This run uses the IHP SG13G2 PDK with a modified .lib file. The gates' delay, capacitance and power values were changed, so the results differ from those of the original IHP SG13G2. The other PDK files (.lef, .gds, wire RC) are unchanged.

File: config.mk
export PLATFORM = ihp-sg13g2
export DESIGN_NAME = crc_job_arbiter
export DESIGN_NICKNAME = d
export VERILOG_FILES = /design/src/rtl/crc_arb_pkg.sv /design/src/rtl/crc_rr_arbiter.sv /design/src/rtl/crc_job_arbiter.sv
export SDC_FILE = /design/constraint.sdc
export NUM_CORES = 1
export LEC_CHECK = 0
export BUFFER_PORTS_ARGS = -buffer_cell sg13g2_buf_2
export CAP_MARGIN = 20
export CORE_MARGIN = 24
export CORE_UTILIZATION = 46
export DETAILED_ROUTE_END_ITERATION = 8
export HOLD_SLACK_MARGIN = 0.08
export LIB_FILES = /design/modified/sg13g2_stdcell_typ_1p20V_25C.lib
export PLACE_DENSITY_LB_ADDON = 0.15
export SLEW_MARGIN = 40
export SYNTH_ARGS = -nofsm -noshare
export SYNTH_HDL_FRONTEND = slang
export SYNTH_SLANG_ARGS = --single-unit
File: constraint.sdc
create_clock -name clk -period 2.8 [get_ports clk]
set_clock_uncertainty 0.1 [all_clocks]
set_input_delay 0.28 -clock clk [delete_from_list [all_inputs] [get_ports clk]]
set_output_delay 0.28 -clock clk [all_outputs]
set_load 0.01 [all_outputs]
File: src/rtl/crc_arb_pkg.sv
// Shared constants for the CRC job arbiter: engine register map, CTRL bit
// positions and FSM state encodings.
package crc_arb_pkg;

  // CRC engine register map
  localparam logic [31:0] CRC_DATA_A  = 32'h4003_2000;
  localparam logic [31:0] CRC_GPOLY_A = 32'h4003_2004;
  localparam logic [31:0] CRC_CTRL_A  = 32'h4003_2008;

  // CTRL register fields
  localparam int TOT_MSB  = 31;
  localparam int TOT_LSB  = 30;
  localparam int TOTR_MSB = 29;
  localparam int TOTR_LSB = 28;
  localparam int FXOR_BIT = 26;
  localparam int WAS_BIT  = 25;
  localparam int TCRC_BIT = 24;

  // FSM state encodings
  localparam int STW = 4;
  localparam logic [STW-1:0] IDLE    = 4'd0;
  localparam logic [STW-1:0] W_POLY  = 4'd1;
  localparam logic [STW-1:0] W_CSEED = 4'd2;
  localparam logic [STW-1:0] W_SEED  = 4'd3;
  localparam logic [STW-1:0] W_CDATA = 4'd4;
  localparam logic [STW-1:0] DATA    = 4'd5;
  localparam logic [STW-1:0] RD1     = 4'd6;
  localparam logic [STW-1:0] RD2     = 4'd7;
  localparam logic [STW-1:0] RESP    = 4'd8;

  // CTRL image with the write-as-seed bit forced to the given value
  function automatic logic [31:0] ctrl_with_was(input logic [31:0] ctrl, input logic was);
    logic [31:0] r;
    r = ctrl;
    r[WAS_BIT] = was;
    return r;
  endfunction

endpackage

File: src/rtl/crc_rr_arbiter.sv
// Combinational round-robin selector: first asserted request at or after
// the pointer, wrapping modulo NREQ. The pointer itself lives in the parent.
module crc_rr_arbiter #(
  parameter int NREQ = 2,
  parameter int IDW  = 3
) (
  input  logic [NREQ-1:0] req,
  input  logic [IDW-1:0]  ptr,
  output logic [NREQ-1:0] gnt,
  output logic [IDW-1:0]  idx,
  output logic            any
);

  // Scan priority positions ptr, ptr+1, ... and pick the first hit.
  // Request bits are indexed only by the loop constant i to keep indexing static.
  always_comb begin
    gnt = '0;
    idx = '0;
    any = 1'b0;
    for (int k = 0; k < NREQ; k++) begin
      for (int i = 0; i < NREQ; i++) begin
        if (!any && req[i] && (i == ((int'(ptr) + k) % NREQ))) begin
          any    = 1'b1;
          gnt[i] = 1'b1;
          idx    = IDW'(i);
        end
      end
    end
  end

endmodule

File: src/rtl/crc_job_arbiter.sv
// Bus-master front end that shares one CRC engine among NREQ requesters.
// Each granted job runs as an atomic register sequence (poly, seed load,
// data stream, double read of the result) and returns a tagged checksum.
module crc_job_arbiter
  import crc_arb_pkg::*;
#(
  parameter int NREQ = 2,
  parameter int IDW  = 3
) (
  input  logic                 clk,
  input  logic                 rst,
  input  logic [NREQ-1:0]      req_valid,
  input  logic [32*NREQ-1:0]   req_poly,
  input  logic [32*NREQ-1:0]   req_ctrl,
  input  logic [32*NREQ-1:0]   req_seed,
  output logic [NREQ-1:0]      req_ack,
  input  logic [NREQ-1:0]      dat_valid,
  input  logic [32*NREQ-1:0]   dat_data,
  input  logic [NREQ-1:0]      dat_last,
  output logic [NREQ-1:0]      dat_ready,
  output logic                 res_valid,
  input  logic                 res_ready,
  output logic [31:0]          res_data,
  output logic [IDW-1:0]       res_id,
  output logic                 busy,
  output logic                 sel,
  output logic                 rw,
  output logic [31:0]          addr,
  output logic [31:0]          data_wr,
  input  logic [31:0]          data_rd
);

  logic [STW-1:0]  state_reg, state_next;
  logic [IDW-1:0]  ptr_reg, gnt_idx_reg;
  logic [NREQ-1:0] gnt_oh_reg, req_ack_reg;
  logic [31:0]     poly_reg, ctrl_reg, seed_reg, res_data_reg;
  logic [31:0]     addr_reg, wdata_reg;

  logic [NREQ-1:0] arb_gnt;
  logic [IDW-1:0]  arb_idx;
  logic            arb_any;

  logic [31:0]     cand_poly, cand_ctrl, cand_seed, cur_data;
  logic            cur_valid, cur_last;

  logic            bus_sel, bus_rw;
  logic [31:0]     bus_addr, bus_wdata;

  crc_rr_arbiter #(.NREQ(NREQ), .IDW(IDW)) u_arb (
    .req (req_valid),
    .ptr (ptr_reg),
    .gnt (arb_gnt),
    .idx (arb_idx),
    .any (arb_any)
  );

  // Select the candidate descriptor and the granted requester's data lane
  always_comb begin
    cand_poly = '0;
    cand_ctrl = '0;
    cand_seed = '0;
    cur_data  = '0;
    cur_valid = 1'b0;
    cur_last  = 1'b0;
    for (int i = 0; i < NREQ; i++) begin
      if (arb_gnt[i]) begin
        cand_poly = req_poly[32*i +: 32];
        cand_ctrl = req_ctrl[32*i +: 32];
        cand_seed = req_seed[32*i +: 32];
      end
      if (gnt_oh_reg[i]) begin
        cur_data  = dat_data[32*i +: 32];
        cur_valid = dat_valid[i];
        cur_last  = dat_last[i];
      end
    end
  end

  // Next state and the bus access issued in the current state
  always_comb begin
    state_next = state_reg;
    bus_sel    = 1'b0;
    bus_rw     = 1'b0;
    bus_addr   = addr_reg;
    bus_wdata  = wdata_reg;
    case (state_reg)
      IDLE: begin
        if (arb_any) state_next = W_POLY;
      end
      W_POLY: begin
        bus_sel = 1'b1; bus_rw = 1'b1;
        bus_addr = CRC_GPOLY_A; bus_wdata = poly_reg;
        state_next = W_CSEED;
      end
      W_CSEED: begin
        bus_sel = 1'b1; bus_rw = 1'b1;
        bus_addr = CRC_CTRL_A; bus_wdata = ctrl_with_was(ctrl_reg, 1'b1);
        state_next = W_SEED;
      end
      W_SEED: begin
        bus_sel = 1'b1; bus_rw = 1'b1;
        bus_addr = CRC_DATA_A; bus_wdata = seed_reg;
        state_next = W_CDATA;
      end
      W_CDATA: begin
        bus_sel = 1'b1; bus_rw = 1'b1;
        bus_addr = CRC_CTRL_A; bus_wdata = ctrl_with_was(ctrl_reg, 1'b0);
        state_next = DATA;
      end
      DATA: begin
        if (cur_valid) begin
          bus_sel = 1'b1; bus_rw = 1'b1;
          bus_addr = CRC_DATA_A; bus_wdata = cur_data;
          if (cur_last) state_next = RD1;
        end
      end
      RD1: begin
        // First read only flushes the engine pipeline; its value is discarded
        bus_sel = 1'b1; bus_addr = CRC_DATA_A;
        state_next = RD2;
      end
      RD2: begin
        bus_sel = 1'b1; bus_addr = CRC_DATA_A;
        state_next = RESP;
      end
      RESP: begin
        if (res_ready) state_next = IDLE;
      end
      default: state_next = IDLE;
    endcase
  end

  // FSM state and last-issued address/write data (held while the bus is idle)
  always_ff @(posedge clk or posedge rst) begin
    if (rst) begin
      state_reg <= IDLE;
      addr_reg  <= '0;
      wdata_reg <= '0;
    end else begin
      state_reg <= state_next;
      if (bus_sel) begin
        addr_reg  <= bus_addr;
        wdata_reg <= bus_wdata;
      end
    end
  end

  // Grant bookkeeping: descriptor latch, ack pulse, pointer advance, result capture
  always_ff @(posedge clk or posedge rst) begin
    if (rst) begin
      ptr_reg      <= '0;
      gnt_idx_reg  <= '0;
      gnt_oh_reg   <= '0;
      req_ack_reg  <= '0;
      poly_reg     <= '0;
      ctrl_reg     <= '0;
      seed_reg     <= '0;
      res_data_reg <= '0;
    end else begin
      req_ack_reg <= '0;
      if (state_reg == IDLE && arb_any) begin
        poly_reg    <= cand_poly;
        ctrl_reg    <= cand_ctrl;
        seed_reg    <= cand_seed;
        gnt_oh_reg  <= arb_gnt;
        gnt_idx_reg <= arb_idx;
        req_ack_reg <= arb_gnt;
        ptr_reg     <= (arb_idx == IDW'(NREQ - 1)) ? '0 : arb_idx + IDW'(1);
      end
      if (state_reg == RD2) res_data_reg <= data_rd;
    end
  end

  assign sel       = bus_sel;
  assign rw        = bus_rw;
  assign addr      = bus_addr;
  assign data_wr   = bus_wdata;
  assign req_ack   = req_ack_reg;
  assign dat_ready = (state_reg == DATA) ? gnt_oh_reg : '0;
  assign res_valid = (state_reg == RESP);
  assign res_data  = res_data_reg;
  assign res_id    = gnt_idx_reg;
  assign busy      = (state_reg != IDLE);

endmodule

File: ihp-sg13g2_excerpts/config.mk
# Excerpt of ihp-sg13g2/config.mk
# The design's config.mk overrides what is set with ?=.
export DONT_USE_CELLS += \
sg13g2_lgcp_1 \
sg13g2_sighold \
sg13g2_slgcp_1 \
sg13g2_dfrbp_2
export CORE_MARGIN ?= 17.5
export PLACE_DENSITY ?= 0.65
export MIN_ROUTING_LAYER    ?= Metal2
export MAX_ROUTING_LAYER    ?= Metal5
File: ihp-sg13g2_excerpts/tech.lef
# Excerpt of ihp-sg13g2/lef/sg13g2_tech.lef
LAYER Metal2
  TYPE ROUTING ;
  DIRECTION VERTICAL ;
  PITCH 0.48 ;
  WIDTH 0.20 ;
END Metal2
LAYER Metal3
  TYPE ROUTING ;
  DIRECTION HORIZONTAL ;
  PITCH 0.42 ;
  WIDTH 0.20 ;
END Metal3
LAYER Metal4
  TYPE ROUTING ;
  DIRECTION VERTICAL ;
  PITCH 0.48 ;
  WIDTH 0.20 ;
END Metal4
LAYER Metal5
  TYPE ROUTING ;
  DIRECTION HORIZONTAL ;
  PITCH 0.42 ;
  WIDTH 0.20 ;
END Metal5
# Excerpt of ihp-sg13g2/lef/sg13g2_stdcell.lef
SITE CoreSite
  CLASS CORE ;
  SIZE 0.48 BY 3.78 ;
END CoreSite
File: ihp-sg13g2_excerpts/setRC.tcl
# Excerpt of ihp-sg13g2/setRC.tcl
# kohm/um and pF/um, for estimates until the routed wires are extracted.
set_layer_rc -layer Metal2 -resistance 2.53519E-03 -capacitance 1.69121E-04
set_layer_rc -layer Metal3 -resistance 1.54329E-03 -capacitance 1.82832E-04
set_layer_rc -layer Metal4 -resistance 6.31424E-04 -capacitance 1.66454E-04
set_layer_rc -layer Metal5 -resistance 6.84051E-04 -capacitance 8.57431E-05
set_wire_rc -signal -resistance 2.07259E-03 -capacitance 1.73072E-04
set_wire_rc -clock -resistance 2.48603E-03 -capacitance 1.44812E-04
File: ihp-sg13g2_excerpts/modified/cells.lib
/* Modified .lib (not the original IHP SG13G2 values) */
/* Excerpt of the modified library that the flow read. Cells: for some kinds of gate, the type with
   the most instances after synthesis of the first run. It also covers part of the worst setup path
   after layout of the first run. Some of that path's arcs have their delay table, with only the
   index points near the path's slews and loads. Where several tables fit an arc's edges, the
   slowest sets its delay; tables that set no delay on this path are left out. Further tables are
   examples, with their first few index points only. Everything else is left out. */
/* /design/modified/sg13g2_stdcell_typ_1p20V_25C.lib (modified) */
library (sg13g2_stdcell_typ_1p20V_25C) {
  delay_model : table_lookup;
  capacitive_load_unit (1,pf);
  leakage_power_unit : "1pW";
  time_unit : "1ns";
  voltage_unit : "1V";
  nom_voltage : 1.2;
  power_lut_template (POWER_7x7ds1) {
    variable_1 : input_transition_time;
    variable_2 : total_output_net_capacitance;
  }
  lu_table_template (TIMING_DELAY_7x7ds1) {
    variable_1 : input_net_transition;
    variable_2 : total_output_net_capacitance;
  }
  power_lut_template (passive_POWER_7x1ds1) {
    variable_1 : input_transition_time;
  }
  cell (sg13g2_a22oi_1) {
    area : 10.8486;
    cell_leakage_power : 215.241;
    pin (Y) {
      direction : "output";
      function : "!((A1*A2)+(B1*B2))";
      max_capacitance : 0.3;
      timing () {
        related_pin : "B2";
        timing_sense : negative_unate;
        timing_type : combinational;
        when : "(A1 * !A2)";
        cell_rise (TIMING_DELAY_7x7ds1) {
          index_1 ("0.0186, 0.0966");
          index_2 ("0.001, 0.0234");
          values ( \
            "0.0566971, 0.210299", \
            "0.0889932, 0.251317" \
          );
        }
      }
      internal_power () {
        related_pin : "B2";
        rise_power (POWER_7x7ds1) {
          index_1 ("0.0186, 0.0966, 0.174");
          index_2 ("0.001, 0.0234");
          values ( \
            "0.00236625, 0.00258969", \
            "0.00212411, 0.00238293", \
            "0.00217203, 0.00236518" \
          );
        }
      }
    }
    pin (A1) {
      direction : "input";
      capacitance : 0.00325879;
      rise_capacitance : 0.0032346;
      fall_capacitance : 0.00328298;
    }
    pin (A2) {
      direction : "input";
      capacitance : 0.00325047;
      rise_capacitance : 0.00330441;
      fall_capacitance : 0.00319655;
    }
    pin (B1) {
      direction : "input";
      capacitance : 0.00318976;
      rise_capacitance : 0.0033338;
      fall_capacitance : 0.00304573;
    }
    pin (B2) {
      direction : "input";
      capacitance : 0.00316616;
      rise_capacitance : 0.00323273;
      fall_capacitance : 0.0030996;
    }
  }
  cell (sg13g2_and2_1) {
    area : 9.072;
    cell_leakage_power : 199.535;
    pin (X) {
      direction : "output";
      function : "(A*B)";
      max_capacitance : 0.3;
      timing () {
        related_pin : "A";
        timing_sense : positive_unate;
        timing_type : combinational;
        cell_rise (TIMING_DELAY_7x7ds1) {
          index_1 ("0.0186, 0.0966");
          index_2 ("0.001, 0.0234");
          values ( \
            "0.0550269, 0.112118", \
            "0.0817444, 0.139643" \
          );
        }
      }
    }
    pin (A) {
      direction : "input";
      capacitance : 0.00231373;
      rise_capacitance : 0.00231538;
      fall_capacitance : 0.00231207;
    }
    pin (B) {
      direction : "input";
      capacitance : 0.00230787;
      rise_capacitance : 0.00235644;
      fall_capacitance : 0.00225929;
    }
  }
  cell (sg13g2_buf_1) {
    area : 7.2576;
    cell_leakage_power : 133.484;
    pin (X) {
      direction : "output";
      function : "A";
      max_capacitance : 0.3;
      timing () {
        related_pin : "A";
        timing_sense : positive_unate;
        timing_type : combinational;
        cell_rise (TIMING_DELAY_7x7ds1) {
          index_1 ("0.0186, 0.0966, 0.174, 0.3294");
          index_2 ("0.0234, 0.039, 0.0648");
          values ( \
            "0.0784142, 0.108046, 0.156957", \
            "0.101475, 0.131155, 0.179989", \
            "0.11613, 0.145753, 0.19467", \
            "0.137839, 0.167406, 0.216102" \
          );
        }
      }
    }
    pin (A) {
      direction : "input";
      capacitance : 0.00230866;
      rise_capacitance : 0.00233858;
      fall_capacitance : 0.00227873;
    }
  }
  cell (sg13g2_dfrbpq_1) {
    area : 48.9888;
    cell_leakage_power : 985.296;
    pin (Q) {
      direction : "output";
      function : "IQ";
      max_capacitance : 0.3;
      timing () {
        related_pin : "CLK";
        timing_sense : non_unate;
        timing_type : rising_edge;
        cell_rise (TIMING_DELAY_7x7ds1) {
          index_1 ("0.0186, 0.0966, 0.174");
          index_2 ("0.0234, 0.039");
          values ( \
            "0.17946, 0.214546", \
            "0.210359, 0.245539", \
            "0.231053, 0.266224" \
          );
        }
      }
    }
    pin (CLK) {
      direction : "input";
      capacitance : 0.00235423;
      rise_capacitance : 0.00252395;
      fall_capacitance : 0.00215622;
      internal_power () {
        rise_power (passive_POWER_7x1ds1) {
          index_1 ("0.0186, 0.0966, 0.174");
          values ( \
            "0.00740136, 0.00714254, 0.00716022" \
          );
        }
      }
    }
    pin (D) {
      direction : "input";
      capacitance : 0.00120668;
      rise_capacitance : 0.0011981;
      fall_capacitance : 0.00121526;
    }
    pin (RESET_B) {
      direction : "input";
      capacitance : 0.00432366;
      rise_capacitance : 0.0043321;
      fall_capacitance : 0.00431662;
    }
    ff (IQ,IQN) {
      clear : "RESET_B'";
      clocked_on : "CLK";
      next_state : "D";
    }
  }
  cell (sg13g2_inv_1) {
    area : 5.4432;
    cell_leakage_power : 56.0728;
    pin (Y) {
      direction : "output";
      function : "!(A)";
      max_capacitance : 0.3;
      timing () {
        related_pin : "A";
        timing_sense : negative_unate;
        timing_type : combinational;
        cell_rise (TIMING_DELAY_7x7ds1) {
          index_1 ("0.0186, 0.0966, 0.174");
          index_2 ("0.001, 0.0234");
          values ( \
            "0.01748, 0.0721624", \
            "0.0338584, 0.108272", \
            "0.0420404, 0.136876" \
          );
        }
      }
    }
    pin (A) {
      direction : "input";
      capacitance : 0.00217926;
      rise_capacitance : 0.00221859;
      fall_capacitance : 0.00213994;
    }
  }
  cell (sg13g2_mux2_1) {
    area : 18.144;
    cell_leakage_power : 275.9;
    pin (X) {
      direction : "output";
      function : "(!S*A0)+(S*A1)";
      max_capacitance : 0.3;
      timing () {
        related_pin : "S";
        timing_sense : negative_unate;
        timing_type : combinational;
        when : "(A0 * !A1)";
        cell_fall (TIMING_DELAY_7x7ds1) {
          index_1 ("0.0186, 0.0966, 0.174");
          index_2 ("0.001, 0.0234");
          values ( \
            "0.144151, 0.212871", \
            "0.178872, 0.247517", \
            "0.200997, 0.269519" \
          );
        }
      }
      internal_power () {
        related_pin : "S";
        rise_power (POWER_7x7ds1) {
          index_1 ("0.0186, 0.0966");
          index_2 ("0.001, 0.0234");
          values ( \
            "0.00789679, 0.00822791", \
            "0.00781732, 0.00813166" \
          );
        }
      }
    }
    pin (A0) {
      direction : "input";
      capacitance : 0.00305861;
      rise_capacitance : 0.00310531;
      fall_capacitance : 0.00301189;
    }
    pin (A1) {
      direction : "input";
      capacitance : 0.00317307;
      rise_capacitance : 0.00321959;
      fall_capacitance : 0.00312655;
    }
    pin (S) {
      direction : "input";
      capacitance : 0.00555534;
      rise_capacitance : 0.00560625;
      fall_capacitance : 0.00550443;
    }
  }
  cell (sg13g2_nand3_1) {
    area : 9.072;
    cell_leakage_power : 153.445;
    pin (Y) {
      direction : "output";
      function : "!(A*B*C)";
      max_capacitance : 0.3;
      timing () {
        related_pin : "A";
        timing_sense : negative_unate;
        timing_type : combinational;
        cell_fall (TIMING_DELAY_7x7ds1) {
          index_1 ("0.0966, 0.174, 0.3294");
          index_2 ("0.001, 0.0234");
          values ( \
            "0.0694206, 0.217081", \
            "0.0856332, 0.252329", \
            "0.108146, 0.311207" \
          );
        }
      }
    }
    pin (A) {
      direction : "input";
      capacitance : 0.00290857;
      rise_capacitance : 0.0029449;
      fall_capacitance : 0.00287224;
    }
    pin (B) {
      direction : "input";
      capacitance : 0.00303958;
      rise_capacitance : 0.00314606;
      fall_capacitance : 0.00293311;
    }
    pin (C) {
      direction : "input";
      capacitance : 0.00300896;
      rise_capacitance : 0.00313125;
      fall_capacitance : 0.00288667;
    }
  }
  cell (sg13g2_nor2b_1) {
    area : 9.072;
    cell_leakage_power : 138.073;
    pin (Y) {
      direction : "output";
      function : "!(A+!B_N)";
      max_capacitance : 0.3;
      timing () {
        related_pin : "A";
        timing_sense : negative_unate;
        timing_type : combinational;
        cell_rise (TIMING_DELAY_7x7ds1) {
          index_1 ("0.0186, 0.0966, 0.174");
          index_2 ("0.001, 0.0234, 0.039");
          values ( \
            "0.0271979, 0.129428, 0.198857", \
            "0.0448557, 0.156587, 0.226105", \
            "0.0543746, 0.182338, 0.252952" \
          );
        }
      }
    }
    pin (A) {
      direction : "input";
      capacitance : 0.0026896;
      rise_capacitance : 0.00275759;
      fall_capacitance : 0.00262161;
    }
    pin (B_N) {
      direction : "input";
      capacitance : 0.00208466;
      rise_capacitance : 0.00211244;
      fall_capacitance : 0.00205688;
    }
  }
  cell (sg13g2_o21ai_1) {
    area : 9.072;
    cell_leakage_power : 241.882;
    pin (Y) {
      direction : "output";
      function : "!((A1+A2)*B1)";
      max_capacitance : 0.3;
      timing () {
        related_pin : "A1";
        timing_sense : negative_unate;
        timing_type : combinational;
        cell_rise (TIMING_DELAY_7x7ds1) {
          index_1 ("0.0186, 0.0966, 0.174");
          index_2 ("0.001, 0.0234");
          values ( \
            "0.0695152, 0.232572", \
            "0.0991622, 0.266273", \
            "0.118439, 0.295116" \
          );
        }
      }
    }
    pin (A1) {
      direction : "input";
      capacitance : 0.00256238;
      rise_capacitance : 0.00263278;
      fall_capacitance : 0.00249198;
    }
    pin (A2) {
      direction : "input";
      capacitance : 0.00253886;
      rise_capacitance : 0.00268093;
      fall_capacitance : 0.00239678;
    }
    pin (B1) {
      direction : "input";
      capacitance : 0.00243932;
      rise_capacitance : 0.00250771;
      fall_capacitance : 0.00237093;
    }
  }
  cell (sg13g2_or2_1) {
    area : 9.072;
    cell_leakage_power : 217.152;
    pin (X) {
      direction : "output";
      function : "(A+B)";
      max_capacitance : 0.3;
      timing () {
        related_pin : "A";
        timing_sense : positive_unate;
        timing_type : combinational;
        cell_rise (TIMING_DELAY_7x7ds1) {
          index_1 ("0.0186, 0.0966, 0.174");
          index_2 ("0.001, 0.0234, 0.039");
          values ( \
            "0.06764, 0.146809, 0.198929", \
            "0.112236, 0.192034, 0.244217", \
            "0.140996, 0.221837, 0.273971" \
          );
        }
      }
    }
    pin (A) {
      direction : "input";
      capacitance : 0.00209844;
      rise_capacitance : 0.00209041;
      fall_capacitance : 0.00210646;
    }
    pin (B) {
      direction : "input";
      capacitance : 0.00195255;
      rise_capacitance : 0.00199662;
      fall_capacitance : 0.00190848;
    }
  }
  cell (sg13g2_tielo) {
    area : 7.2576;
    cell_leakage_power : 69.4176;
    pin (L_LO) {
      direction : "output";
      function : "0";
    }
  }
  cell (sg13g2_xor2_1) {
    area : 14.5152;
    cell_leakage_power : 219.932;
    pin (X) {
      direction : "output";
      function : "(A^B)";
      max_capacitance : 0.3;
      timing () {
        related_pin : "A";
        timing_sense : non_unate;
        timing_type : combinational;
        cell_rise (TIMING_DELAY_7x7ds1) {
          index_1 ("0.0186, 0.0966, 0.174");
          index_2 ("0.001, 0.0234");
          values ( \
            "0.0458064, 0.14872", \
            "0.0681249, 0.174538", \
            "0.081783, 0.196271" \
          );
        }
      }
    }
    pin (A) {
      direction : "input";
      capacitance : 0.00545801;
      rise_capacitance : 0.00552297;
      fall_capacitance : 0.00539304;
    }
    pin (B) {
      direction : "input";
      capacitance : 0.00487883;
      rise_capacitance : 0.00495593;
      fall_capacitance : 0.00480173;
    }
  }
}
The following results are with the modified .lib, not the original.
After elaboration in Yosys (flattened, before gate mapping) --
Index checks and enable logic that the tools add are counted.
Storage, ports and cells: flip-flop bits (word level) 204, input bits 297, output and inout port bits 107, word-level logic and storage cells 85
Cells by class: add/subtract/negate cells 2, equality and inequality tests 14, mux-type cells 37, bitwise logic cells 1, reduce and logical (&&, ||, !) cells 20
Operators with widths (number):
- two-way mux 32 bit | 10
- case mux 32 bit (5 select lines) | 1
- case mux 32 bit (4 select lines) | 1
- logical NOT 32 bit | 2
- case mux 4 bit (9 select lines) | 1
- == test 4 x 3 -> 1 bit (second input constant) | 4
- two-way mux 1 bit | 16
- two-way mux 4 bit | 4
- == test 4 x 2 -> 1 bit (second input constant) | 2
- logical AND 1 bit | 8
- != test 2 bit (second input constant) | 3
- OR reduction 6 bit | 1
- == test 4 x 1 -> 1 bit (second input constant) | 1
- == test 4 bit (second input constant) | 1
- logical NOT 4 bit | 1
- two-way mux 2 bit | 2
- case mux 1 bit (2 select lines) | 2
- AND reduction 4 bit | 1
- nonzero test 4 bit | 1
- OR reduction 4 bit | 1
- == test 3 x 1 -> 1 bit (second input constant) | 1
- logical NOT 1 bit | 3
- OR reduction 3 bit | 1
- adder 1 bit (second input constant) | 2
- other kinds (4) | 4

Logic depth before layout (Yosys ltp) --
Gate-level depths: netlist of the first run.
word-level depth 17, depth in mapped cells 9, mapped depth without buffers 4

Modules after synthesis --
From an unflattened synthesis of the first run, not the netlist that was laid out.
Second synthesis, totals: cell total of the unflattened synthesis 986, area total of the unflattened synthesis 18216.0 um^2
By module, submodules not included:
- crc_job_arbiter | instances 1, cells an instance 977, area an instance 18145.3 um^2, sequential area each 10042.7 um^2
- crc_rr_arbiter | instances 1, cells an instance 9, area an instance 70.8 um^2, sequential area each 0.0 um^2

Worst setup path after synthesis of the first run --
OpenSTA, ideal clock, no wires.
path kind input port to output port, from input port dat_valid[0], to output port data_wr[22], arrival time 0.851 ns, data required time 2.420 ns, path slack 1.569 ns, stages on the path 7, path buffers 3, path through nand3b_1 -> buf_1 -> and4_1 -> buf_4 -> buf_2 -> o21ai_1 -> nand3_1
Between the ends: word-level cells in the longest chain between the ends 4
Ends and longest elaborated chain:
- from (decl) | RTL line crc_job_arbiter.sv:17 | input logic [NREQ-1:0] dat_valid,
- two-way mux 1 bit (2 in series) | RTL line crc_job_arbiter.sv:71 | if (gnt_oh_reg[i]) begin
- two-way mux 32 bit | RTL line crc_job_arbiter.sv:111 | if (cur_valid) begin
- case mux 32 bit (5 select lines) | RTL line crc_job_arbiter.sv:86 | case (state_reg)
- to (decl) | RTL line crc_job_arbiter.sv:29 | output logic [31:0] data_wr,
Every way passes these cells.

Worst setup path after layout of the first run --
from register state_reg[1], to output port data_wr[13]
Between the ends: word-level cells in the longest chain between the ends 2, elaborated cells on any way between the ends 6, classes of those cells eq/ne: 5; mux: 1
Ends and longest elaborated chain:
- from (decl) | RTL line crc_job_arbiter.sv:33 | logic [STW-1:0] state_reg, state_next;
- from (signal assigned) | RTL line crc_job_arbiter.sv:140 | state_reg <= state_next;
- == test 4 x 3 -> 1 bit (tied with other cells) | RTL line crc_job_arbiter.sv:86
- case mux 32 bit (5 select lines) (*) | RTL line crc_job_arbiter.sv:86
Mark *: on every way between the ends. The rest lies on a longest branch, timed or not.

Cells and area after synthesis of the first run, for the excerpt's cell types --
Instances and area:
- dfrbpq_1 | number 200, total area 9797.8 um^2
- a22oi_1 | number 158, total area 1714.1 um^2
- o21ai_1 | number 98, total area 889.1 um^2
- nor2b_1 | number 85, total area 771.1 um^2
- nand3_1 | number 68, total area 616.9 um^2
- mux2_1 | number 63, total area 1143.1 um^2
- buf_1 | number 46, total area 333.8 um^2
- or2_1 | number 9, total area 81.6 um^2
- and2_1 | number 7, total area 63.5 um^2
- inv_1 | number 7, total area 38.1 um^2
- xor2_1 | number 2, total area 29.0 um^2
- tielo | number 1, total area 7.3 um^2
- types not in the excerpt (18) | number 260, total area 2551.0 um^2
- all cells | number 1004, total area 18036.4 um^2

Cell delays on the worst setup path of the routed design of the first run --
Loads are pin plus wire capacitance. Wire resistance can move a delay away from a plain table lookup.
Launch: path kind flip-flop to output port, launch clock arrival 0.2366 ns
Arc by arc:
- dfrbpq_1 | timing arc CLK to Q, edge in and out rise to rise, input wire delay 0.0000 ns, input slew 0.0189 ns, load 0.0327 pF, cell delay 0.2002 ns, arrival at the output 0.4368 ns
- buf_1 | timing arc A to X, edge in and out rise to rise, input wire delay 0.0002 ns, input slew 0.1118 ns, load 0.0269 pF, cell delay 0.1108 ns, arrival at the output 0.5479 ns
- buf_1 | timing arc A to X, edge in and out rise to rise, input wire delay 0.0004 ns, input slew 0.0788 ns, load 0.0500 pF, cell delay 0.1463 ns, arrival at the output 0.6945 ns
- buf_1 | timing arc A to X, edge in and out rise to rise, input wire delay 0.0010 ns, input slew 0.1418 ns, load 0.0581 pF, cell delay 0.1752 ns, arrival at the output 0.8706 ns
- buf_1 | timing arc A to X, edge in and out rise to rise, input wire delay 0.0015 ns, input slew 0.1639 ns, load 0.0529 pF, cell delay 0.1695 ns, arrival at the output 1.0416 ns
- mux2_1 | timing arc S to X, edge in and out rise to fall, input wire delay 0.0013 ns, input slew 0.1497 ns, load 0.0169 pF, cell delay 0.2426 ns, arrival at the output 1.2855 ns
- a22oi_1 | timing arc B2 to Y, edge in and out fall to rise, input wire delay 0.0005 ns, input slew 0.0789 ns, load 0.0130 pF, cell delay 0.1676 ns, arrival at the output 1.4536 ns
- nand3_1 | timing arc A to Y, edge in and out rise to fall, input wire delay 0.0002 ns, input slew 0.1691 ns, load 0.0036 pF, cell delay 0.1041 ns, arrival at the output 1.5580 ns
- buf_2 | timing arc A to X, edge in and out fall to fall, input wire delay 0.0000 ns, input slew 0.0786 ns, load 0.0187 pF, cell delay 0.0767 ns, arrival at the output 1.6347 ns
End of the path: arrival time 1.6351 ns, data required time 2.4200 ns, path slack 0.7849 ns

The following results are with the modified .lib, not the original.
==> results of run 1 <==
power breakdown:
group,internal [mW],switching (mW)
clock network,1.24,0.822
registers,3.65,0.333
logic,1.54,2.36
total,6.43,3.51
worst max-delay path, cell delays in order, from the launching register on:
cell      delay, ps
dfrbpq_1        200
buf_1           110
buf_1           150
buf_1           180
buf_1           170
mux2_1          240
a22oi_1         170
nand3_1         100
buf_2            80
worst paths after layout:
check	start	endpoint	slack [ps]	cells past startpoint
hold reg to reg	addr_reg[10]$_DFFE_PP0P_	addr_reg[10]$_DFFE_PP0P_	110	1
max in group asynchronous	rst	seed_reg[5]$_DFFE_PP0P_	1750	7
min in group asynchronous	rst	addr_reg[24]$_DFFE_PP0P_	160	2
setup / recovery	state_reg[1]$_DFFE_PP0P_	data_wr[13]	780	8
hold / removal	data_rd[18]	res_data[18]$_DFFE_PP0P_	100	2
setup reg to reg	state_reg[1]$_DFFE_PP0P_	seed_reg[13]$_DFFE_PP0P_	1070	9
what timing repair did:
action | in CTS | in global routing
hold buffers | 6 | 4
endpoints found under the hold margin | 6 | 4
setup endpoints to repair | 0 | 0
per-stage QoR:
| stage | hold WS, ps | utilization |
|---|---|---|
| finish | 104 | 0.616 |
| global route | 80.5 | 0.616 |
| CTS | 80.3 | 0.615 |
| detailed placement | 107 | 0.571 |
| global placement | 106 | 0.571 |
| floorplan | 99.2 | - |
final cells by class:
class / instances / area [um^2] / share of cell area
clock buffers: 57 / 1560 / 0.0665
inverters: 7 / 39.9 / 0.00170
multi-input cells: 692 / 7140 / 0.304
flip-flops and latches: 200 / 9800 / 0.417
tie cells: 2 / 14.5 / 0.000618
repair buffers: 568 / 4940 / 0.210
synth_stat cells:
library cell    n
nand2b_1        6
and2_1          7
o21ai_1        98
inv_1           7
buf_4           4
a21oi_1        34
dfrbpq_1      200
and3_1          1
xor2_1          2
and4_1          2
nor3_1          4
nand4_1         1
nor2_1         41
or4_1           1
buf_2          43
buf_8          10
tielo           1
buf_16          1
buf_1          46
mux2_1         63
a21oi_2         1
nor2b_1        85
nand2_1        68
a21o_1          7
xnor2_1         1
nand3b_1       34
or2_1           9
a22oi_1       158
a221oi_1        1
nand3_1        68
logic make-up after synthesis:
kind of cell | count (synthesis) | share of synthesized area
other cells | 1 | 0.000402
buf+inv | 111 | 0.0611
simple gates | 327 | 0.162
xor+xnor | 3 | 0.00241
mux | 63 | 0.0634
compound gates | 299 | 0.168
flops | 200 | 0.543
layer usage:
| metal | up-vias | wire (um) |
|---|---|---|
| Metal3 | 135 | 23700 |
| Metal1 | 4815 | - |
| Metal5 | - | 0 |
| Metal2 | 4288 | 24800 |
| Metal4 | 0 | 972 |
==> results.yml, run 1 <==
sta:
  finalHoldViolCount: 0
  max_freq_ghz: 0.496
  finalSetupTns_ps: 0
  slew_headroom: 0.848
  rsz0062_at_grt: "no"
  slew_viol_final: 0
  period_minus_slack_ps: 2020
  setup_ws_ps: 785
  drv_fanout: 1
  tightest_slew_ps: 382
  timing.final.crit_share: 0.720
  setup_viol: 0
die:
  die_area_mm2: 0.0605
  fp.dieW_um: 246
  core-area_mm2: 0.0381
  start_util: 0.473
  die_h_um: 246
  rows: 51
  tapCellCount: 0
  ios: 404
routing:
  vias: 9238
  wl_per_cell_um: 32.4
  post-route-drc-count: 0
  ant_nets: 0
  via_per_inst: 6.05
  firstDrtPassIters: 5
  drtIter0Drc: 411
  wirelength_um: 49400
critical_path:
  worstPathMaxFanout: 8
  critPathKind: "register to output pin"
  crit_arrival_ps: 1640
  crit_required_ps: 2420
  end_kind: "output pin"
  start_kind: "register"
clock_tree:
  path_clk_slew_ps: 20
  cts_setup_buffers: 0
  cts_resized: 0
  clock_sinks: 200
  htreeDepth: 5
  cts_buffer_depth: 3
  cts_tree: "done"
  cts-root-buf: "buf_8"
  numCtsBuffers: 49
  clock_latency_ps: 240
final_layout:
  layout_common_cells: "buf_2 (403), dfrbpq_1 (200), buf_1 (163)"
  area_growth_pct: 30.2
  fin_nets: 1817
  layout_commonest_cell: "buf_2"
  diodes: 0
  stdcell_count: 1526
  fill_cells: 2032
  layout-drive-gt1-share: 0.298
  fin_area_mm2: 0.0235
global_routing:
  grt_pass1_wl_um: 71800
  metal3_usage: 0.180
  track_usage: 0.104
  gr-total-overflow: 0
  grt_max_degree: 17
  use_metal4: 0.00113
  gr-usage-metal2: 0.242
  antenna_found_initial: 0
  busiest_layer: "Metal2"
  grt_pass1_vias: 9778
logic_synthesis:
  ys_seq_area_frac: 0.543
  synth_top_cell_by_area: "dfrbpq_1"
  synth.distinct_cells: 30
  syn-cell-area_mm2: 0.0180
  synth_area_leaders: "dfrbpq_1 (54%), a22oi_1 (9.5%), mux2_1 (6.3%)"
  avgSynthCellArea_um2: 18.0
  yosys_warnings: 1
  ys_seq_elements: 200
  synth_top_area_frac: 0.543
  netlist_instances: 1004
flow_run:
  cap_violations: 0
power_and_ir_drop:
  leakage_nw: 1390
  power_density_mw_per_mm2: 423
  vdd_drop_max_uv: 9660
  p_total_mw: 9.94
placement:
  gp_congestion: 0.609
  dp_hpwl_um: 41300
  dp_cells: 1459
  post_dp_cell_area_mm2: 0.0218
  place_ws_ps: 1020
  io_buffers: 399
outcome:
  status: "finished with violations"
  violations: "fanout limit"
min_path:
  min_path_type: "input pin to register"
Power figures use the tool's default switching activity.
==> run 2: changes to the inputs <==
- clock period: 2.8 -> 1.7 ns (I/O delays scaled with it)
The following results are with the modified .lib, not the original.
==> run 2 against run 1 <==
  * The flow still finishes with violations (fanout limit)
  * Non-clock buffer count is 180 higher
  * Power is 70% higher
  * Critical path depth is 1 higher
  * First-iteration DRC count is 53% higher
==> results.yml, run 2 (same netlist as run 1, synthesis figures left out) <==
routing:
  firstDrtPassIters: 4
  ant_nets: 0
  wirelength_um: 53700
  post-route-drc-count: 0
  drtIter0Drc: 629
  via_per_inst: 5.88
  wl_per_cell_um: 31.5
  vias: 10000
sta:
  rsz0062_at_grt: "no"
  period_minus_slack_ps: 1570
  tightest_slew_ps: 308
  max_freq_ghz: 0.637
  finalSetupTns_ps: 0
  slew_viol_final: 0
  finalHoldViolCount: 0
  setup_viol: 0
  timing.final.crit_share: 0.923
  drv_fanout: 1
  slew_headroom: 0.877
die:
  tapCellCount: 0
  ios: 404
  fp.dieW_um: 246
  core-area_mm2: 0.0381
  start_util: 0.473
  die_h_um: 246
  die_area_mm2: 0.0605
  rows: 51
clock_tree:
  cts-root-buf: "buf_8"
  cts_buffer_depth: 3
  htreeDepth: 5
  numCtsBuffers: 49
  path_clk_slew_ps: 20
  clock_latency_ps: 240
  clock_sinks: 200
  cts_tree: "done"
global_routing:
  gr-total-overflow: 0
  grt_pass1_vias: 10600
  grt_max_degree: 17
  antenna_found_initial: 0
  track_usage: 0.114
  grt_pass1_wl_um: 78500
final_layout:
  fin_area_mm2: 0.0263
  stdcell_count: 1706
  fin_nets: 1997
  area_growth_pct: 45.9
  layout-drive-gt1-share: 0.283
  diodes: 0
  layout_common_cells: "buf_2 (419), dfrbpq_1 (198), dlygate4sd3_1 (167)"
  fill_cells: 1768
  utilization: 0.691
  layout_commonest_cell: "buf_2"
critical_path:
  slowest_delay_ps: 170
  start_kind: "register"
  startpoint: "state_reg[3]$_DFFE_PP0P_"
  crit_cells: 9
  r2r_setup_slack_ps: 220
  reg2reg_depth: 7
  worstReg2RegEnd: "ctrl_reg[13]$_DFFE_PP0P_"
  critPathKind: "register to output pin"
  crit_required_ps: 1430
  cp_top_family: "buffers and inverters"
  r2r-start: "ptr_reg[0]$_DFFE_PP0P_"
  cp_num_buf_inv: 5
  crit_arrival_ps: 1300
  crit_path_top_delay_cell: "dfrbpq_1"
  path_cells: "buf_1 > nor2_1 > and2_1 > buf_2 > buf_1 > buf_1 > a22oi_1 > nand3_1 > buf_2"
  worstPathMaxFanout: 8
  cp_common_cell: "buf_1"
  endpoint: "data_wr[11]"
  end_kind: "output pin"
outcome:
  violations: "fanout limit"
  status: "finished with violations"
placement:
  io_buffers: 399
  gp_congestion: 0.618
  post_dp_cell_area_mm2: 0.0220
  dp_cells: 1481
  dp_hpwl_um: 41800
power_and_ir_drop:
  power_density_mw_per_mm2: 644
  vdd_drop_max_uv: 12600
  leakage_nw: 1270
  p_total_mw: 16.9
flow_run:
  cap_violations: 0
min_path:
  min_path_type: "input pin to register"
==> run 2: worst min-delay path, delay by kind of cell <==
family          cells  cell delay [ps]
buf+inv             1               40
compound gates      2              180
==> run 2: layout make-up <==
cell class                 instances  area (um^2)  area share
inverter                           7         39.9     0.00152
tie                                2         14.5    0.000551
sequential                       200         9800       0.372
multi-input combinational        692         7160       0.272
clock buffer                      57         1560      0.0593
timing repair buffer             748         7750       0.294
==> run 2: timing repair <==
item                                    in CTS  in global routing
hold buffers                               166                  1
setup buffers                                1                  0
resized for setup                            0                 14
endpoints found under the setup margin       1                 39
pin swaps                                    1                  3
hold endpoints to repair                   108                  1
==> run 2: worst min path at each step <==
stage,start,to,slack [ps],cells after the start
2_1_floorplan,addr_reg[27]$_DFFE_PP0P_,addr_reg[27]$_DFFE_PP0P_,100,1
4_1_cts,dat_last[1],state_reg[1]$_DFFE_PP0P_,80,4
6_report,req_seed[21],seed_reg[21]$_DFFE_PP0P_,80,3
3_5_place_dp,addr_reg[10]$_DFFE_PP0P_,addr_reg[10]$_DFFE_PP0P_,110,1
5_1_grt,req_ctrl[41],ctrl_reg[9]$_DFFE_PP0P_,90,3
3_3_place_gp,addr_reg[25]$_DFFE_PP0P_,addr_reg[25]$_DFFE_PP0P_,110,1
==> run 2: through the flow <==
stage,hold slack (ps),setup slack (ps)
2_1_floorplan,99.2,48.8
3_3_place_gp,105,275
3_5_place_dp,107,238
4_1_cts,80.2,3.31
5_1_grt,86.8,1.86
6_report,81.9,131
==> run 2: metal layers <==
layer   GRT usage  routed length, um
Metal2      0.272              27300
Metal3      0.188              24500
Metal4    0.00347               1970
Metal5          0                  0
==> run 2: where the power goes <==
group	total [mW]	internal [mW]	switching, mW
Clock	3.43	2.04	1.39
Combinational	6.92	2.90	4.02
Sequential	6.59	6.02	0.572
==> run 3: changes to the inputs <==
- MAX_ROUTING_LAYER: not set -> Metal4
The following results are with the modified .lib, not the original.
==> run 3 against run 2 <==
  * The flow still finishes with violations (fanout limit)
  * Sequential power about the same
  * Combinational power hardly changed
  * Wire length about the same
  * Critical path depth down 1
  * Core utilization unchanged
  * Design area is the same
  * Fmax is 0.45% lower
  * First-iteration DRC count shrank 3.7%
  * Power barely moved
  * Sequential cell count is the same
  * Register-to-register slack worse by 20 ps
  * Sequential share of layout area unchanged
  * Critical path type unchanged
  * Highest routed layer unchanged
==> results.yml, run 3 (same netlist as run 1, synthesis figures left out) <==
die:
  die_area_mm2: 0.0605
  die_h_um: 246
  rows: 51
  tapCellCount: 0
  core-area_mm2: 0.0381
  fp.dieW_um: 246
  ios: 404
  start_util: 0.473
clock_tree:
  numCtsBuffers: 49
  cts_buffer_depth: 3
  path_clk_slew_ps: 20
  cts-root-buf: "buf_8"
  clock_latency_ps: 240
  htreeDepth: 5
  cts_tree: "done"
  clock_sinks: 200
critical_path:
  endpoint: "data_wr[15]"
  worstPathMaxFanout: 8
  reg2reg_depth: 7
  start_kind: "register"
  end_kind: "output pin"
  crit_required_ps: 1430
  r2r_setup_slack_ps: 200
  worstReg2RegEnd: "ctrl_reg[13]$_DFFE_PP0P_"
  crit_arrival_ps: 1310
  r2r-start: "ptr_reg[0]$_DFFE_PP0P_"
  startpoint: "state_reg[1]$_DFFE_PP0P_"
  critPathKind: "register to output pin"
global_routing:
  gr-total-overflow: 0
  grt_pass1_wl_um: 78900
  track_usage: 0.157
  grt_pass1_vias: 10600
  antenna_found_initial: 0
  grt_max_degree: 17
routing:
  post-route-drc-count: 0
  ant_nets: 0
  via_per_inst: 5.91
  vias: 10100
  wl_per_cell_um: 31.5
  firstDrtPassIters: 4
  drtIter0Drc: 606
  wirelength_um: 53700
final_layout:
  fill_cells: 1768
  layout_common_cells: "buf_2 (419), dfrbpq_1 (198), dlygate4sd3_1 (167)"
  fin_nets: 1997
  area_growth_pct: 45.9
  layout_commonest_cell: "buf_2"
  diodes: 0
  utilization: 0.691
  layout-drive-gt1-share: 0.283
sta:
  finalSetupTns_ps: 0
  finalHoldViolCount: 0
  rsz0062_at_grt: "no"
  slew_viol_final: 0
  drv_fanout: 1
  period_minus_slack_ps: 1580
  slew_headroom: 0.869
  timing.final.crit_share: 0.927
  max_freq_ghz: 0.635
  tightest_slew_ps: 327
  setup_viol: 0
placement:
  gp_congestion: 0.777
  io_buffers: 399
  dp_hpwl_um: 41800
flow_run:
  cap_violations: 0
outcome:
  status: "finished with violations"
  violations: "fanout limit"
power_and_ir_drop:
  vdd_drop_max_uv: 12700
  leakage_nw: 1270
  power_density_mw_per_mm2: 644
min_path:
  min_path_type: "input pin to register"
==> run 3: worst min-delay path by stage <==
stage | from | end | slack [ps] | cells after the start
global placement | addr_reg[25]$_DFFE_PP0P_ | addr_reg[25]$_DFFE_PP0P_ | 110 | 1
CTS | dat_last[1] | state_reg[1]$_DFFE_PP0P_ | 80 | 4
finish | req_poly[54] | poly_reg[22]$_DFFE_PP0P_ | 80 | 3
global route | req_ctrl[41] | ctrl_reg[9]$_DFFE_PP0P_ | 90 | 3
floorplan | addr_reg[27]$_DFFE_PP0P_ | addr_reg[27]$_DFFE_PP0P_ | 100 | 1
detailed placement | addr_reg[10]$_DFFE_PP0P_ | addr_reg[10]$_DFFE_PP0P_ | 110 | 1
==> run 3: power by group <==
group	switching, mW	internal (mW)
Combinational	4.03	2.90
Clock	1.38	2.04
Sequential	0.577	6.02
Total	5.99	11.0
==> run 3: worst max-delay path, stage by stage, from the launching register on <==
cell and delay (ps):
dfrbpq_2 190, buf_1 110, nand2b_2 140, nor2_2 90
buf_2 110, buf_1 120, nand3b_1 150, nand3_1 80
buf_2 60
==> run 3: through the flow <==
step / setup WS [ps] / hold slack, ps / cell area, um^2 / power (mW) / std cells
2_1_floorplan: 48.8 / 99.2 / 18100 / 10.6 / 1005
3_3_place_gp: 275 / 105 / 22000 / 13.1 / 1481
3_5_place_dp: 238 / 107 / 22000 / 13.2 / 1481
4_1_cts: 3.31 / 80.2 / 26300 / 17.0 / 1705
5_1_grt: 0.691 / 86.6 / 26300 / 18.1 / 1706
6_report: 124 / 84.0 / 26300 / 16.9 / 1706
==> run 3: layout make-up <==
cell class | count | area [um^2] | area share
Clock buffer | 57 | 1560 | 0.0593
Inverter | 7 | 39.9 | 0.00152
Multi-Input combinational cell | 692 | 7160 | 0.272
Sequential cell | 200 | 9800 | 0.372
Timing Repair Buffer | 748 | 7750 | 0.294
Tie cell | 2 | 14.5 | 0.000551
==> run 3: timing repair <==
action                                 in CTS  in global routing
resized for setup                           0                 14
setup buffers                               1                  0
setup endpoints to repair                   1                 39
pin swaps                                   1                  3
endpoints found under the hold margin     108                  1
hold buffers                              166                  1
cloned                                      0                  0
==> run 3: per-layer routing <==
layer / vias to the layer above / track usage / wire length (um) / part of all wire
Metal5: - / - / 0 / 0
Metal4: 0 / 0.00417 / 1570 / 0.029
Metal3: 200 / 0.187 / 24500 / 0.46
Metal2: 4705 / 0.273 / 27600 / 0.51
Metal1: 5176 / - / - / -
